[src/rtl/mac_feed_pkg.sv]
// mac_feed_pkg
//   Shared types and constants for the MAC operand feeder.
//   feed_state_t : sequencing states of the feeder FSM.
//   MAC_LATENCY  : cycles from an En sample edge until Cout reflects that
//                  operation (En at edge k, Ain/Bin at k+1, Cout after k+2).
package mac_feed_pkg;

  typedef enum logic [2:0] {
    IDLE,
    CLR,
    RUN,
    DRAIN,
    DONE
  } feed_state_t;

  localparam int unsigned MAC_LATENCY = 3;

endpackage

[src/rtl/operand_fifo.sv]
// operand_fifo
//   Synchronous single-clock FIFO, pointer-plus-count organisation.
//   The read word is registered: dout updates only at the edge where a pop
//   is accepted and then holds until the next pop.
// Ports:
//   clk, rst_n : clock, asynchronous active-low reset (empties the FIFO)
//   push, din  : write request and data (ignored while full)
//   pop        : read request (ignored while empty)
//   dout       : registered read data
//   full/empty : occupancy flags
module operand_fifo #(
  parameter int unsigned DATA_WIDTH = 8,
  parameter int unsigned FIFO_DEPTH = 8
) (
  input  logic                  clk,
  input  logic                  rst_n,
  input  logic                  push,
  input  logic                  pop,
  input  logic [DATA_WIDTH-1:0] din,
  output logic [DATA_WIDTH-1:0] dout,
  output logic                  full,
  output logic                  empty
);

  localparam int unsigned AW = (FIFO_DEPTH > 1) ? $clog2(FIFO_DEPTH) : 1;
  localparam int unsigned CW = AW + 1;
  localparam logic [CW-1:0] DEPTH_C = CW'(FIFO_DEPTH);

  logic [DATA_WIDTH-1:0] mem [FIFO_DEPTH];
  logic [AW-1:0]         wr_ptr;
  logic [AW-1:0]         rd_ptr;
  logic [CW-1:0]         count;
  logic                  do_push;
  logic                  do_pop;

  assign full    = (count == DEPTH_C);
  assign empty   = (count == '0);
  assign do_push = push && !full;
  assign do_pop  = pop && !empty;

  // Storage carries no reset: a zero count already makes old words unreachable.
  always_ff @(posedge clk) begin
    if (do_push) begin
      mem[wr_ptr] <= din;
    end
  end

  always_ff @(posedge clk or negedge rst_n) begin
    if (!rst_n) begin
      wr_ptr <= '0;
      rd_ptr <= '0;
      count  <= '0;
      dout   <= '0;
    end else begin
      if (do_push) begin
        wr_ptr <= wr_ptr + AW'(1);
      end
      if (do_pop) begin
        rd_ptr <= rd_ptr + AW'(1);
        dout   <= mem[rd_ptr];
      end
      // Simultaneous push and pop leaves the occupancy unchanged.
      case ({do_push, do_pop})
        2'b10:   count <= count + CW'(1);
        2'b01:   count <= count - CW'(1);
        default: count <= count;
      endcase
    end
  end

endmodule

[src/rtl/mac_operand_feeder.sv]
// mac_operand_feeder
//   Upstream stage of the MAC unit. Buffers operand streams A and B in two
//   small FIFOs, sequences the MAC (one Clr, then VEC_LEN En pulses paired
//   with operand pops), waits out the MAC pipeline and captures one dot
//   product, announced by a single-cycle result_valid pulse.
// Ports:
//   clk, rst_n                 : clock, asynchronous active-low reset
//   a_valid/a_ready/a_data     : A operand stream (ready = FIFO not full)
//   b_valid/b_ready/b_data     : B operand stream (ready = FIFO not full)
//   start                      : begin one dot product (honoured in IDLE only)
//   busy                       : high in every state except IDLE
//   mac_en, mac_clr            : MAC control, sampled by the MAC at the edge
//   mac_ain, mac_bin           : registered operands, valid the cycle after En
//   mac_cout                   : MAC accumulator output
//   result_valid, result       : captured dot product and its one-cycle strobe
module mac_operand_feeder
  import mac_feed_pkg::*;
#(
  parameter int unsigned DATA_WIDTH = 8,
  parameter int unsigned VEC_LEN    = 8,
  parameter int unsigned FIFO_DEPTH = 8
) (
  input  logic                    clk,
  input  logic                    rst_n,
  input  logic                    a_valid,
  output logic                    a_ready,
  input  logic [DATA_WIDTH-1:0]   a_data,
  input  logic                    b_valid,
  output logic                    b_ready,
  input  logic [DATA_WIDTH-1:0]   b_data,
  input  logic                    start,
  output logic                    busy,
  output logic                    mac_en,
  output logic                    mac_clr,
  output logic [DATA_WIDTH-1:0]   mac_ain,
  output logic [DATA_WIDTH-1:0]   mac_bin,
  input  logic [3*DATA_WIDTH-1:0] mac_cout,
  output logic                    result_valid,
  output logic [3*DATA_WIDTH-1:0] result
);

  localparam int unsigned DRAIN_W    = (MAC_LATENCY > 1) ? $clog2(MAC_LATENCY) : 1;
  localparam logic [7:0]  PAIRS      = 8'(VEC_LEN);
  localparam logic [7:0]  LAST_PAIR  = 8'(VEC_LEN - 1);
  localparam logic [DRAIN_W-1:0] LAST_DRAIN = DRAIN_W'(MAC_LATENCY - 1);

  feed_state_t        state;
  feed_state_t        next_state;
  logic [7:0]         pair_cnt;
  logic [DRAIN_W-1:0] drain_cnt;
  logic               a_full;
  logic               a_empty;
  logic               b_full;
  logic               b_empty;
  logic               a_push;
  logic               b_push;
  logic               pop;
  logic               capture;

  assign a_ready = !a_full;
  assign b_ready = !b_full;
  assign a_push  = a_valid && a_ready;
  assign b_push  = b_valid && b_ready;

  // Both FIFOs share one pop so A and B words always stay paired.
  operand_fifo #(
    .DATA_WIDTH (DATA_WIDTH),
    .FIFO_DEPTH (FIFO_DEPTH)
  ) u_a_fifo (
    .clk   (clk),
    .rst_n (rst_n),
    .push  (a_push),
    .pop   (pop),
    .din   (a_data),
    .dout  (mac_ain),
    .full  (a_full),
    .empty (a_empty)
  );

  operand_fifo #(
    .DATA_WIDTH (DATA_WIDTH),
    .FIFO_DEPTH (FIFO_DEPTH)
  ) u_b_fifo (
    .clk   (clk),
    .rst_n (rst_n),
    .push  (b_push),
    .pop   (pop),
    .din   (b_data),
    .dout  (mac_bin),
    .full  (b_full),
    .empty (b_empty)
  );

  // State register
  always_ff @(posedge clk or negedge rst_n) begin
    if (!rst_n) begin
      state <= IDLE;
    end else begin
      state <= next_state;
    end
  end

  // Next-state logic
  always_comb begin
    next_state = state;
    unique case (state)
      IDLE:    if (start) next_state = CLR;
      CLR:     next_state = RUN;
      RUN:     if (pop && (pair_cnt == LAST_PAIR)) next_state = DRAIN;
      DRAIN:   if (drain_cnt == LAST_DRAIN) next_state = DONE;
      DONE:    next_state = IDLE;
      default: next_state = IDLE;
    endcase
  end

  // Output logic. En is asserted in the same cycle as the pop: the MAC
  // samples En at the pop edge and the popped words appear on Ain/Bin in
  // the following cycle, exactly when the MAC captures them.
  always_comb begin
    pop     = 1'b0;
    mac_clr = 1'b0;
    busy    = 1'b1;
    unique case (state)
      IDLE:    busy = 1'b0;
      CLR:     mac_clr = 1'b1;
      RUN:     pop = !a_empty && !b_empty && (pair_cnt < PAIRS);
      default: ;
    endcase
  end

  assign mac_en = pop;

  // Last En is sampled at edge k; DRAIN spans the cycles after k, k+1 and
  // k+2, so the capture edge (k+3) sees Cout already reflecting that En.
  // Capturing on entry to DONE lets result and result_valid appear together
  // during the DONE cycle.
  assign capture = (state == DRAIN) && (drain_cnt == LAST_DRAIN);

  always_ff @(posedge clk or negedge rst_n) begin
    if (!rst_n) begin
      pair_cnt     <= '0;
      drain_cnt    <= '0;
      result_valid <= 1'b0;
      result       <= '0;
    end else begin
      if (state == CLR) begin
        pair_cnt <= '0;
      end else if (pop) begin
        pair_cnt <= pair_cnt + 8'd1;
      end

      if (state == DRAIN) begin
        drain_cnt <= drain_cnt + DRAIN_W'(1);
      end else begin
        drain_cnt <= '0;
      end

      result_valid <= capture;
      if (capture) begin
        result <= mac_cout;
      end
    end
  end

endmodule
[config.mk]
export PLATFORM = ihp-sg13g2
export DESIGN_NAME = mac_operand_feeder
export DESIGN_NICKNAME = d
export VERILOG_FILES = /design/src/rtl/mac_feed_pkg.sv /design/src/rtl/operand_fifo.sv /design/src/rtl/mac_operand_feeder.sv
export SDC_FILE = /design/constraint.sdc
export NUM_CORES = 1
export LEC_CHECK = 0
export ABC_AREA = 1
export ABC_CLOCK_PERIOD_IN_PS = 1570
export BUFFER_PORTS_ARGS = -buffer_cell sg13g2_buf_2
export CORE_MARGIN = 20
export CORE_UTILIZATION = 30
export DETAILED_ROUTE_END_ITERATION = 7
export SYNTH_ARGS = -nofsm -noshare
export SYNTH_HDL_FRONTEND = slang
export SYNTH_HIERARCHICAL = 1
export SYNTH_SLANG_ARGS = --single-unit
[constraint.sdc]
create_clock -name clk -period 1.57 [get_ports clk]
set_clock_uncertainty 0.05 [all_clocks]
set_input_delay 0.3925 -clock clk [delete_from_list [all_inputs] [get_ports clk]]
set_output_delay 0.3925 -clock clk [all_outputs]
set_load 0.02 [all_outputs]
==> results of run 1 <==
==> placed cells by master, fill, tap and decap left out, drive strengths merged, types with 37 or more instances in the layout <==
cell type	count
a21oi	77
buf	221
dfrbpq	202
inv	79
nand2	165
nand2b	37
nand3	78
nor2	60
o21ai	137
tiehi	128
==> path summary, 6_finish.rpt <==
path	start	endpoint	slack, ns	depth (start not counted)
hold / removal	drain_cnt[0]	drain_cnt[0]	0.22	1
min in group asynchronous	rst_n	result[13]	0.33	1
hold reg to reg	drain_cnt[0]	drain_cnt[0]	0.22	1
max in group asynchronous	rst_n	u_a_fifo/dout[7]	0.79	3
setup reg to reg	u_b_fifo/count[0]	u_b_fifo/count[2]	0.11	17
setup / recovery	u_b_fifo/count[0]	mac_en	0.07	9
==> worst reg2reg max path, stage by stage (launching register included) <==
cell and delay, ns:
dfrbpq_2 0.19, inv_4 0.04, nand2_2 0.04, nor2_2 0.04
nor2_2 0.05, nand3_1 0.09, nor2_2 0.09, nand2_2 0.08
inv_4 0.05, buf_2 0.08, nand2_2 0.09, inv_4 0.06
nand2_2 0.06, nand2_1 0.06, nand2_1 0.07, nand2_1 0.04
nand2_1 0.06, xnor2_1 0.09
==> through the flow <==
stage	std cells	util [%]	setup slack (ns)	power, W
global placement	1224	34.3	0.0739	0.0163
floorplan	1084	-	0.0396	0.0147
global route	1261	37.1	-0.0289	0.0220
CTS	1257	37.0	0.00643	0.0209
finish	1261	37.1	0.0702	0.0209
detailed placement	1224	34.3	0.0663	0.0165
==> sequential cells by signal, indices dropped and copies added (netlist names), 3 cells and up <==
| signal | cells |
|---|---|
| pair_cnt | 8 |
| result | 24 |
| state | 3 |
| u_a_fifo/count | 4 |
| u_a_fifo/dout | 8 |
| u_a_fifo/mem | 64 |
| u_a_fifo/rd_ptr | 3 |
| u_a_fifo/wr_ptr | 3 |
| u_b_fifo/count | 4 |
| u_b_fifo/dout | 8 |
| u_b_fifo/mem | 64 |
| u_b_fifo/rd_ptr | 3 |
| u_b_fifo/wr_ptr | 3 |
==> cells by family after synthesis <==
| kind of cell | count (synthesis) | synth area share [%] |
|---|---|---|
| and+or+nand+nor | 366 | 18.1 |
| other | 2 | 0.0868 |
| DFF | 202 | 59.1 |
| AOI/OAI and AO/OA | 225 | 12.4 |
| xor gates and xnor gates | 16 | 1.39 |
| muxes | 24 | 2.66 |
| buffers and inverters | 123 | 6.24 |
==> cell type report <==
type	count	area [um2]	share of cell area [%]
clock buffer	34	1430	7.10
inverter	79	463	2.29
multi-input combinational	631	5810	28.8
sequential	202	9900	49.1
tie	128	929	4.60
timing repair buffer	187	1640	8.15
==> power by group <==
part           switching, W  internal, W
sequential         0.000823       0.0102
combinational       0.00321      0.00221
clock               0.00149      0.00290
total               0.00553       0.0153
==> metal layers <==
layer,GRT usage [%],routed length [um]
Metal2,12.0,15400
Metal3,8.90,14300
Metal4,0.0674,628
Metal5,0,0
==> repair_timing <==
item,4_1_cts,5_1_grt
resized for setup,3,12
endpoints found under the hold margin,0,0
pin swaps,0,2
setup buffers,0,4
cloned,0,0
setup endpoints to repair,1,20
==> results by group, run 1 <==
Run status
  – Outcome: completed

Routing
  – Initial drt markers: 331
  – WL/cell: 24.0 um
  – Post-DRT Antenna Nets: 0
  – WL final: 30300 um
  – Via count: 7096
  – Via-to-Cell Ratio: 5.63
  – Remaining routing DRC violations: 0
  – DRT Pass-1 Iters: 4

Setup path
  – CP required: 1.13 ns
  – Cell-by-cell trace of the critical path: inv_4, nand2_2, nor2_2, nor2_2, nand3_1, nor2_2, nand2_2, inv_4, buf_8
  – Buf/Inv on CP: 3
  – Most used cell, CP: nor2_2
  – Slowest cell on crit path: dfrbpq_2
  – CP Capture Type: primary output
  – Crit path max-delay family: simple AND/OR/NAND/NOR gates
  – Setup CP Type: reg -> out
  – Slowest stage delay, CP: 0.19 ns
  – Crit Path Max Fanout: 5
  – CP Launch Type: flop
  – Critical Path AT: 1.06 ns

Floorplanning
  – Die Y: 276 um
  – Well Taps: 0
  – Total die area: 0.0763 mm2
  – I/O pins: 91
  – Rows: 61
  – Initial Utilization: 30.8%
  – Core Region: 0.0543 mm2
  – Die X: 276 um

Timing
  – Slew @ Worst Pin: 0.264 ns
  – Hold Worst Slack: 0.219 ns
  – Final Hold Vio Count: 0
  – Final setup vio count: 0
  – Max-fanout violation count: 0
  – Min Tclk post-route: 1.50 ns
  – Total Neg Setup Slack: 0 ns
  – Period utilization: 95.5%
  – Max transition margin: 89.5%
  – Fmax: 0.667 GHz
  – Slew Limit Fails: 0

Power and ir drop
  – IR drop worst, VDD: 0.0176 V
  – PwrDens: 1030 mW/mm2
  – Leakage power: 2250 nW

Synth
  – Top cells by area, synth: dfrbpq_1 (59%), o21ai_1 (7.4%), nand2_1 (6.8%)
  – Top FF cell, synth: dfrbpq_1
  – Count leader, synth: dfrbpq_1
  – Syn_area_per_cell: 17.5 um2
  – Sequential area share after synthesis: 59.1%
  – Top cell type's share of synthesized area: 59.1%
  – Flops & latches, synth: 202
  – Gate count of the mapped netlist: 958
  – Yosys cell types: 29
  – YS warnings: 5
  – Mapped cell area: 0.0167 mm2
  – Top cell type by total area after synthesis: dfrbpq_1
  – Synth cell count leaders: dfrbpq_1 (202), nand2_1 (156), o21ai_1 (137), nand3_1 (78), a21oi_1 (76)

Global route
  – Global-route wire length before repair: 47900 um
  – GRT Overall Usage: 5.17%
  – Largest net degree at the start of global routing: 9
  – Grt total ovfl: 0
  – Number of global-route vias before repair: 7345
  – Antenna violations before repair: 0

Placed design
  – Port bufs: 90
  – Post-DP HPWL: 23700 um
  – Dpl cell area: 0.0187 mm2
  – Routability-driven placement congestion ratio: 0.518

Clock tree
  – CTS Root Cell: buf_8
  – # clock sinks: 202
  – TritonCTS clock tree: built
  – CTS Buf Count: 31
  – Clock Latency Late Sink: 0.30 ns
  – Clock transition at path regs: 0.03 ns
  – H-tree levels: 2
  – Cts hold-fix bufs: 0
  – Clk buf depth: 3

Final layout
  – ANT cells: 0
  – Area growth syn-to-layout: 20.6%
  – Fin nets: 1305
  – Share of layout cells above drive strength 1: 15.6%
  – Design area: 0.0202 mm2
  – Fillers: 3420

Run
  – Max-cap violation count: 0

Hold path
  – Worst Hold Class: reg -> reg
No activity file was read; power rests on OpenSTA's default activity.
==> run 2, diff against run 1 <==
- CORE_UTILIZATION: 30 -> 35
==> results by group, run 2 (synthesized netlist as in run 1, its figures left out) <==
Setup path
  – CP Launch Point: u_b_fifo/count[0]
  – CP Launch Type: flop
  – Reg2reg start: u_b_fifo/count[0]
  – Setup CP Type: reg -> out
  – R2R setup slack: 0.11 ns
  – Slowest cell on crit path: dfrbpq_2
  – Crit Path Max Fanout: 3
  – Buf/Inv on CP: 4
  – Cell-by-cell trace of the critical path: inv_4, nand2_2, nor2_2, nor2_2, nand3_1, nor2_2, nand2_2, inv_2, buf_8, buf_16
  – CP Capture Type: primary output
  – CP required: 1.13 ns
  – Crit path max-delay family: simple AND/OR/NAND/NOR gates
  – Most used cell, CP: nor2_2
  – Slowest stage delay, CP: 0.20 ns
  – Critical Path AT: 1.12 ns

Power and ir drop
  – PwrDens: 1030 mW/mm2
  – IR drop worst, VDD: 0.0226 V
  – Leakage power: 1780 nW
  – Final total power: 0.0211 W

Hold path
  – Worst Hold Class: reg -> reg
  – HP Start: drain_cnt[0]

Final layout
  – Commonest non-fill, non-tap cell in the layout: dfrbpq_1
  – Fin nets: 1323
  – Share of layout cells above drive strength 1: 16.0%
  – Most frequent cells in the layout: dfrbpq_1 (199), nand2_1 (154), o21ai_1 (137)
  – Biggest registers after layout: u_a_fifo/mem x64, u_b_fifo/mem x64, result x24
  – Fillers: 2847
  – Fin util: 43.5%
  – Area growth syn-to-layout: 22.3%
  – ANT cells: 0

Clock tree
  – CTS Buf Count: 31
  – Clock transition at path regs: 0.03 ns
  – Cts hold-fix bufs: 0
  – H-tree levels: 2
  – CTS Root Cell: buf_8
  – # clock sinks: 202
  – TritonCTS clock tree: built
  – Clock Latency Late Sink: 0.31 ns
  – Clk buf depth: 3

Routing
  – Via-to-Cell Ratio: 5.57
  – Routed wl Metal4: 314 um
  – WL/cell: 23.6 um
  – Post-DRT Antenna Nets: 0
  – Via count: 7118
  – Metal3 routed WL: 14000 um
  – Remaining routing DRC violations: 0
  – Highest Signal Layer: Metal4
  – DRT Pass-1 Iters: 4
  – Post-route Metal2 wirelength: 15900 um
  – WL final: 30200 um
  – Initial drt markers: 364

Floorplanning
  – Core Region: 0.0471 mm2
  – Die Y: 259 um
  – Die X: 259 um
  – Initial Utilization: 35.6%
  – I/O pins: 91
  – Rows: 57
  – Total die area: 0.0669 mm2
  – Well Taps: 0

Global route
  – GRT Overall Usage: 5.95%
  – Global-route wire length before repair: 47700 um
  – Grt total ovfl: 0
  – Antenna violations before repair: 0
  – Largest net degree at the start of global routing: 9
  – Number of global-route vias before repair: 7371

Timing
  – Final worst slack: 0.00950 ns
  – Slew Limit Fails: 0
  – Fmax: 0.641 GHz
  – Period utilization: 99.4%
  – Final setup vio count: 0
  – Slew @ Worst Pin: 0.326 ns
  – Final Hold Vio Count: 0
  – Min Tclk post-route: 1.56 ns
  – Max transition margin: 87.0%
  – Max-fanout violation count: 0
  – Total Neg Setup Slack: 0 ns
  – RSZ-0062 raised after global routing: true
  – Hold Worst Slack: 0.214 ns

Placed design
  – Post-DP HPWL: 23300 um
  – Place WS: 0.0119 ns
  – Routability-driven placement congestion ratio: 0.486
  – Port bufs: 90

Run
  – Max-cap violation count: 0

Run status
  – Outcome: completed
[run 2: changes by cell type in the layout (fill, tap and decap cells not counted)]
cell      delta
buf_8        +6
dfrbpq_1     +1
buf_2        -3
buf_16       +1
nand2_2      -1
dfrbpq_2     -1
nand2_1      +1
inv_2        +3
inv_1        -2
buf_4        +4
buf_1       +10
inv_4        -1
[run 2: power breakdown]
| part | switching, W | internal (W) | total, W |
|---|---|---|---|
| registers | 0.000827 | 0.0102 | 0.0111 |
| logic | 0.00325 | 0.00239 | 0.00564 |
| clock network | 0.00150 | 0.00290 | 0.00440 |
| total | 0.00558 | 0.0155 | 0.0211 |
[run 2: metal layers]
| metal | vias up | track usage, % |
|---|---|---|
| Metal1 | 3857 | - |
| Metal2 | 3197 | 14.3 |
| Metal3 | 64 | 9.89 |
| Metal4 | 0 | 0.0196 |
| Metal5 | - | 0 |
[run 2: layout make-up]
cell class,instances,area [um2],area share (%)
Inverter,79,463,2.26
Timing Repair Buffer,205,1930,9.45
Sequential cell,202,9900,48.4
Multi-Input combinational cell,631,5800,28.4
Clock buffer,34,1430,7.00
Tie cell,128,929,4.54
[run 2: worst paths after layout]
check / to / cells after the start
min in group asynchronous: u_a_fifo/wr_ptr[0] / 1
setup reg to reg: u_b_fifo/mem[3][6] / 10
hold reg to reg: drain_cnt[0] / 1
hold / removal: drain_cnt[0] / 1
setup / recovery: mac_en / 10
max in group asynchronous: pair_cnt[6] / 3
[run 2: repair_timing]
| action | CTS | global route |
|---|---|---|
| pin swaps | 3 | 5 |
| endpoints found under the setup margin | 3 | 20 |
| setup buffers | 2 | 10 |
| resized for setup | 9 | 9 |
[run 2: metrics by stage]
| stage | cell area [um2] | std cells |
|---|---|---|
| final | 20500 | 1279 |
| after floorplan | 17600 | 1084 |
| after global routing | 20500 | 1279 |
| after global placement | 18800 | 1233 |
| after CTS | 20300 | 1269 |
| after detailed placement | 18800 | 1233 |
